`config.mk`:
```
export PLATFORM = ihp-sg13g2
export DESIGN_NAME = fet_deadtime_sequencer
export DESIGN_NICKNAME = d
export VERILOG_FILES = /design/src/rtl/fet_deadtime_sequencer.sv
export SDC_FILE = /design/constraint.sdc
export NUM_CORES = 1
export LEC_CHECK = 0
export BUFFER_PORTS_ARGS = -buffer_cell sg13g2_buf_2
export CORE_UTILIZATION = 40
export DETAILED_ROUTE_END_ITERATION = 7
export PLACE_DENSITY = 0.59
export RECOVER_POWER = 50
export SKIP_LAST_GASP = 1
export SYNTH_ARGS = -nofsm -noshare
export SYNTH_HDL_FRONTEND = slang
export SYNTH_SLANG_ARGS = --single-unit
```
`constraint.sdc`:
```
create_clock -name clk -period 3.7 [get_ports clk]
set_clock_uncertainty 0.15 [all_clocks]
set_input_delay 0.185 -clock clk [delete_from_list [all_inputs] [get_ports clk]]
set_output_delay 0.185 -clock clk [all_outputs]
set_load 0.02 [all_outputs]
```
`src/rtl/fet_deadtime_sequencer.sv`:
```
// Top/bottom FET command sequencer for the step-down stage: non-overlapping gate
// commands with programmable dead time, driver-enable settle and gate fault monitoring.
module fet_deadtime_sequencer #(
    parameter int DT_W      = 6,
    parameter int TO_CYC    = 200,
    parameter int EN_SETTLE = 16
) (
    input  logic            clk,
    input  logic            rst_n,
    input  logic            enable,
    input  logic            pwm_in,
    input  logic [DT_W-1:0] dt_cfg,
    input  logic            gate_status_top,
    input  logic            gate_status_bot,
    input  logic            fault_clr,
    output logic            enable_fetdriver,
    output logic            fetin_top,
    output logic            fetin_bot,
    output logic            fault,
    output logic [1:0]      fault_code,
    output logic [2:0]      state_o
);

    localparam int SW = $clog2(EN_SETTLE + 1);
    localparam int TW = $clog2(TO_CYC + 1);

    localparam logic [SW-1:0]   SETTLE_LOAD = SW'(EN_SETTLE);
    localparam logic [TW-1:0]   TO_LIMIT    = TW'(TO_CYC);
    localparam logic [TW-1:0]   TO_LAST     = TW'(TO_CYC - 1);
    localparam logic [DT_W-1:0] DT_ONE      = DT_W'(1);

    localparam logic [1:0] CODE_NONE  = 2'b00;
    localparam logic [1:0] CODE_TOP   = 2'b01;
    localparam logic [1:0] CODE_BOT   = 2'b10;
    localparam logic [1:0] CODE_SHOOT = 2'b11;

    typedef enum logic [2:0] {
        OFF    = 3'd0,
        SETTLE = 3'd1,
        BOT    = 3'd2,
        DT_TOP = 3'd3,
        TOP    = 3'd4,
        DT_BOT = 3'd5,
        FAULT  = 3'd6
    } state_t;

    state_t          state, state_next;
    logic [SW-1:0]   settle_cnt, settle_next;
    logic [DT_W-1:0] dt_cnt, dt_next;
    logic [TW-1:0]   to_cnt, to_next;
    logic [1:0]      code_next;
    logic [DT_W-1:0] dt_load;
    logic            dt_expired;

    // A programmed dead time of zero still gets one full cycle of both gates off.
    assign dt_load    = (dt_cfg == '0) ? DT_ONE : dt_cfg;
    assign dt_expired = (dt_cnt <= DT_ONE);
    assign state_o    = state;

    always_comb begin
        state_next  = state;
        settle_next = settle_cnt;
        dt_next     = dt_cnt;
        to_next     = to_cnt;
        code_next   = fault_code;

        case (state)
            OFF: begin
                code_next = CODE_NONE;
                if (enable) begin
                    state_next  = SETTLE;
                    settle_next = SETTLE_LOAD;
                end
            end

            // Bottom always conducts first so the bootstrap is charged before top.
            SETTLE: begin
                if (!enable) begin
                    state_next = OFF;
                end else if (settle_cnt <= SW'(1)) begin
                    state_next  = BOT;
                    settle_next = '0;
                end else begin
                    settle_next = settle_cnt - SW'(1);
                end
            end

            BOT: begin
                if (!enable) begin
                    state_next = OFF;
                end else if (gate_status_top) begin
                    state_next = FAULT;
                    code_next  = CODE_SHOOT;
                end else if (pwm_in) begin
                    state_next = DT_TOP;
                    dt_next    = dt_load;
                    to_next    = '0;
                end
            end

            DT_TOP: begin
                if (!enable) begin
                    state_next = OFF;
                end else if (gate_status_bot && (to_cnt >= TO_LAST)) begin
                    state_next = FAULT;
                    code_next  = CODE_BOT;
                    to_next    = TO_LIMIT;
                end else begin
                    if (gate_status_bot) begin
                        to_next = to_cnt + TW'(1);
                    end
                    if (dt_cnt != '0) begin
                        dt_next = dt_cnt - DT_ONE;
                    end
                    if (!pwm_in) begin
                        state_next = BOT;
                    end else if (dt_expired && !gate_status_bot) begin
                        state_next = TOP;
                    end
                end
            end

            TOP: begin
                if (!enable) begin
                    state_next = OFF;
                end else if (gate_status_bot) begin
                    state_next = FAULT;
                    code_next  = CODE_SHOOT;
                end else if (!pwm_in) begin
                    state_next = DT_BOT;
                    dt_next    = dt_load;
                    to_next    = '0;
                end
            end

            DT_BOT: begin
                if (!enable) begin
                    state_next = OFF;
                end else if (gate_status_top && (to_cnt >= TO_LAST)) begin
                    state_next = FAULT;
                    code_next  = CODE_TOP;
                    to_next    = TO_LIMIT;
                end else begin
                    if (gate_status_top) begin
                        to_next = to_cnt + TW'(1);
                    end
                    if (dt_cnt != '0) begin
                        dt_next = dt_cnt - DT_ONE;
                    end
                    if (pwm_in) begin
                        state_next = TOP;
                    end else if (dt_expired && !gate_status_top) begin
                        state_next = BOT;
                    end
                end
            end

            // Only an explicit clear while disabled releases a latched fault.
            FAULT: begin
                if (fault_clr && !enable) begin
                    state_next = OFF;
                    code_next  = CODE_NONE;
                end
            end

            default: begin
                state_next = OFF;
                code_next  = CODE_NONE;
            end
        endcase
    end

    // Outputs are decoded from the next state so they change on the same edge as the state.
    always_ff @(posedge clk) begin
        if (!rst_n) begin
            state            <= OFF;
            settle_cnt       <= '0;
            dt_cnt           <= '0;
            to_cnt           <= '0;
            enable_fetdriver <= 1'b0;
            fetin_top        <= 1'b0;
            fetin_bot        <= 1'b0;
            fault            <= 1'b0;
            fault_code       <= CODE_NONE;
        end else begin
            state            <= state_next;
            settle_cnt       <= settle_next;
            dt_cnt           <= dt_next;
            to_cnt           <= to_next;
            enable_fetdriver <= (state_next == SETTLE) || (state_next == BOT) ||
                                (state_next == DT_TOP) || (state_next == TOP) ||
                                (state_next == DT_BOT);
            fetin_top        <= (state_next == TOP);
            fetin_bot        <= (state_next == BOT);
            fault            <= (state_next == FAULT);
            fault_code       <= code_next;
        end
    end

endmodule

```
==> Implementation_results.wiki <==
{| class="wikitable"
! Metric !! Value
|-
| Outcome || finished clean
|-
| Placeable Area || 7762 µm²
|-
| Class of the tightest hold or removal check || in -> reg
|-
| Post-synthesis sequential area ratio || 0.4262
|-
| Synthesis warning total || 1
|-
| Hold-critical path depth || 2
|-
| Hold-critical path endpoint || to_cnt[6]
|-
| DIE AREA || 15550 µm²
|-
| Post-route DRC || 0
|-
| Wire length on Metal4 || 78 µm
|-
| Number of tapcells || 0
|-
| Power Dens Cells || 166.9 nW/µm²
|-
| CTS tree || built
|-
| Post-layout min period || 1.718 ns
|-
| Main synth FF type || sg13g2_dfrbpq_1
|-
| Setup bufs post-CTS || 0
|-
| Syn Std Cell Area || 3219 µm²
|-
| Via count of the first global-routing pass || 1686
|-
| Peak VDD IR || 1213 µV
|-
| Wire length of the first global-routing pass || 10020 µm
|-
| Clock slew seen by the registers of the worst setup and hold paths || 0.05 ns
|-
| Standard cell area after detailed placement || 3612 µm²
|-
| Setup Slack @ Placement || 2.007 ns
|-
| Launch instance of the worst register-to-register path || state_o[2]
|-
| Cell Count Post-Placement || 275
|-
| Unique cell type count in the Yosys netlist || 29
|-
| Antenna diode count || 0
|-
| Number of standard cells in the layout, taps in and fillers out || 280
|-
| Capture instance of the worst register-to-register path || to_cnt[7]
|-
| Setup slack on the worst flop-to-flop path || 1.98 ns
|-
| Setup tns final || 0 ns
|-
| Biggest area contributors in the synthesized netlist || sg13g2_dfrbpq_1 43%, sg13g2_nor2_1 6.3%, sg13g2_o21ai_1 5.1%, sg13g2_a21oi_1 4.2%, sg13g2_nand2_1 4.1%
|-
| FF+latch count, synth || 28
|-
| Hold path startpoint || rst_n
|-
| Area share of the largest cell type after synthesis || 0.4262
|-
| Average routed wire per standard cell || 21.91 µm
|-
| Worst-path maximum fanout || 8
|-
| Total of fill cells in the finished design || 487
|-
| Final antenna-violating net count || 0
|-
| Total track usage || 0.05607
|-
| Max-cap violations || 0
|-
| Max-fanout violation count || 0
|-
| Cell count of the worst reg-to-reg path || 7
|-
| Crit-path most repeated cell || sg13g2_a221oi_1
|-
| Measured slew at the worst slew-check pin || 0.3102 ns
|-
| Pins Over Slew Limit || 0
|-
| Register area || 1372 µm²
|-
| Critical Setup Path Class || reg -> reg
|-
| Effective utilization at floorplan || 0.4147
|-
| Metal2 wire length || 3276 µm
|-
| CTS Root Buffer Type || sg13g2_buf_4
|-
| Worst Path Required || 3.61 ns
|-
| Final RePlAce weighted congestion || 0.5248
|-
| Data arrival time of the critical path || 1.63 ns
|-
| Layout cell share with drive strength beyond 1 || 0.06786
|-
| # rows || 23
|-
| Kind of capture point of the worst setup path || flop
|-
| Chip Width || 124.7 µm
|-
| Via count || 1654
|-
| Number of gates resized after CTS || 0
|-
| Router iterations before antenna repair || 4
|-
| Sum of routed wire length over all layers || 6135 µm
|-
| Final setup margin || 1.982 ns
|-
| H-tree depth || 2
|-
| Setup violations, final || 0
|-
| Total CTS buffers || 5
|-
| Top-level port count || 22
|-
| Layout overhead on the synthesized area || 13.98%
|-
| Cts hold-fix bufs || 0
|-
| Final period util || 0.4643
|-
| Starting DRT DRC Count || 62
|-
| Cell count after synthesis || 225
|-
| Number of endpoints with negative hold slack in the final report || 0
|-
| CTS Buffer Depth || 2
|-
| Metal3 wirelength from detailed routing || 2781 µm
|-
| Vias per std cell || 5.907
|-
| F_max || 582.1 MHz
|-
| Mean Syn Cell Area || 14.31 µm²
|-
| Top cell types by occurrence after synthesis || 28 x sg13g2_dfrbpq_1, 28 x sg13g2_nor2_1, 18 x sg13g2_nand2_1, 18 x sg13g2_o21ai_1, 15 x sg13g2_a21oi_1
|-
| Clock Sinks || 28
|-
| Quantity of I/O buffers inserted on ports || 21
|-
| Area of combinational cells with multiple inputs || 1713 µm²
|-
| Top layer reached by signal wires || Metal4
|-
| Cells along the critical path || nor2b_2, o21ai_1, a221oi_1, buf_1, nand2_1, a21o_1, a221oi_1
|-
| Max-slew headroom || 0.8763
|-
| Leakage component of the power || 263.8 nW
|-
| Pin count of the biggest net entering global routing || 9
|-
| Chip height || 124.7 µm
|-
| Initial antenna violation count || 0
|-
| Placed wire-length estimate after detailed placement || 4813 µm
|-
| Setup repair after global routing missed its margin || no
|-
| Final cell area excluding filler cells || 3669 µm²
|-
| Dominant cell type by area after synthesis || sg13g2_dfrbpq_1
|-
| Startpoint Class || flop
|-
| Remaining global-route overflow || 0
|-
| Slowest stage cell on the critical path || sg13g2_a221oi_1
|-
| Delay of the slowest critical-path stage || 0.26 ns
|-
| Number of nets in the finished design || 295
|-
| Clk Latency, worst-skew pair || 0.20 ns
|}
[metal layers]
metal,GRT usage,vias to the layer above
Metal5,0,-
Metal4,0,0
Metal3,0.09118,20
Metal2,0.1390,737
Metal1,-,897
[power by group]
| group | internal [mW] | switching (mW) |
|---|---|---|
| combinational | 0.0258 | 0.0411 |
| sequential | 0.423 | 0.00604 |
| clock | 0.0502 | 0.0660 |
[metrics by stage]
stage / power (mW) / util / hold slack (ns)
5_1_grt: 0.6372 / 0.4727 / 0.03145
6_report: 0.6122 / 0.4727 / 0.03298
4_1_cts: 0.6177 / 0.4748 / 0.02653
3_3_place_gp: 0.5024 / 0.4654 / 0.1486
2_1_floorplan: 0.4800 / - / 0.1255
3_5_place_dp: 0.5024 / 0.4654 / 0.1483
[worst max path at each step]
stage | endpoint | cells after the start | slack [ns] | from
after global placement | to_cnt[7] | 7 | 1.98 | state_o[2]
after CTS | to_cnt[7] | 7 | 1.99 | state_o[2]
final | to_cnt[7] | 7 | 1.98 | state_o[2]
after floorplan | enable_fetdriver | 6 | 2.27 | dt_cnt[1]
after detailed placement | to_cnt[7] | 7 | 2.01 | state_o[2]
after global routing | to_cnt[7] | 7 | 1.81 | state_o[2]
[cell families (layout without fill, tap and decap cells)]
family	after synthesis	count (layout)	synth area share
buffers and inverters	19	47	0.03946
DFF	28	28	0.4262
xor gates and xnor gates	8	8	0.03608
and+or+nand+nor	120	120	0.3377
AOI/OAI and AO/OA	48	48	0.1527
other	1	28	0.002255
muxes	1	1	0.005637
[critical path, delay by kind of cell (launching register included)]
kind | cells | cell delay [ns]
DFF | 1 | 0.24
buffers and inverters | 1 | 0.22
AOI/OAI and AO/OA | 4 | 0.60
and+or+nand+nor | 2 | 0.37
[layout make-up]
| class | count | area share |
|---|---|---|
| repair buffers | 32 | 0.06924 |
| clock buffers | 5 | 0.01978 |
| flip-flops and latches | 28 | 0.3739 |
| multi-input cells | 177 | 0.4669 |
| inverters | 10 | 0.01484 |
| tie cells | 28 | 0.05539 |
[cell usage in the layout (no fill, tap or decap), types with 2 or more instances in the layout]
cell              n
sg13g2_nor2_1    28
sg13g2_dfrbpq_1  28
sg13g2_tiehi     28
sg13g2_buf_1     20
sg13g2_o21ai_1   18
sg13g2_nand2_1   18
sg13g2_a21oi_1   15
sg13g2_nor3_1    14
sg13g2_buf_2     12
sg13g2_nand3_1   11
sg13g2_inv_1     10
sg13g2_nand2b_1   9
sg13g2_nor4_1     8
sg13g2_nor2b_1    7
sg13g2_and3_1     7
sg13g2_nand4_1    6
sg13g2_a21o_1     6
sg13g2_a221oi_1   5
sg13g2_xor2_1     5
sg13g2_buf_4      5
sg13g2_a22oi_1    4
sg13g2_nand3b_1   3
sg13g2_xnor2_1    3
sg13g2_or4_1      2
sg13g2_and2_1     2
sg13g2_or2_1      2
[flip-flops by register name (all words and copies together) (netlist names)]
register          count
state_o               3
fault_code            2
fault                 1
settle_cnt            5
fetin_top             1
enable_fetdriver      1
fetin_bot             1
to_cnt                8
dt_cnt                6
(Power assumes the default switching activity.)
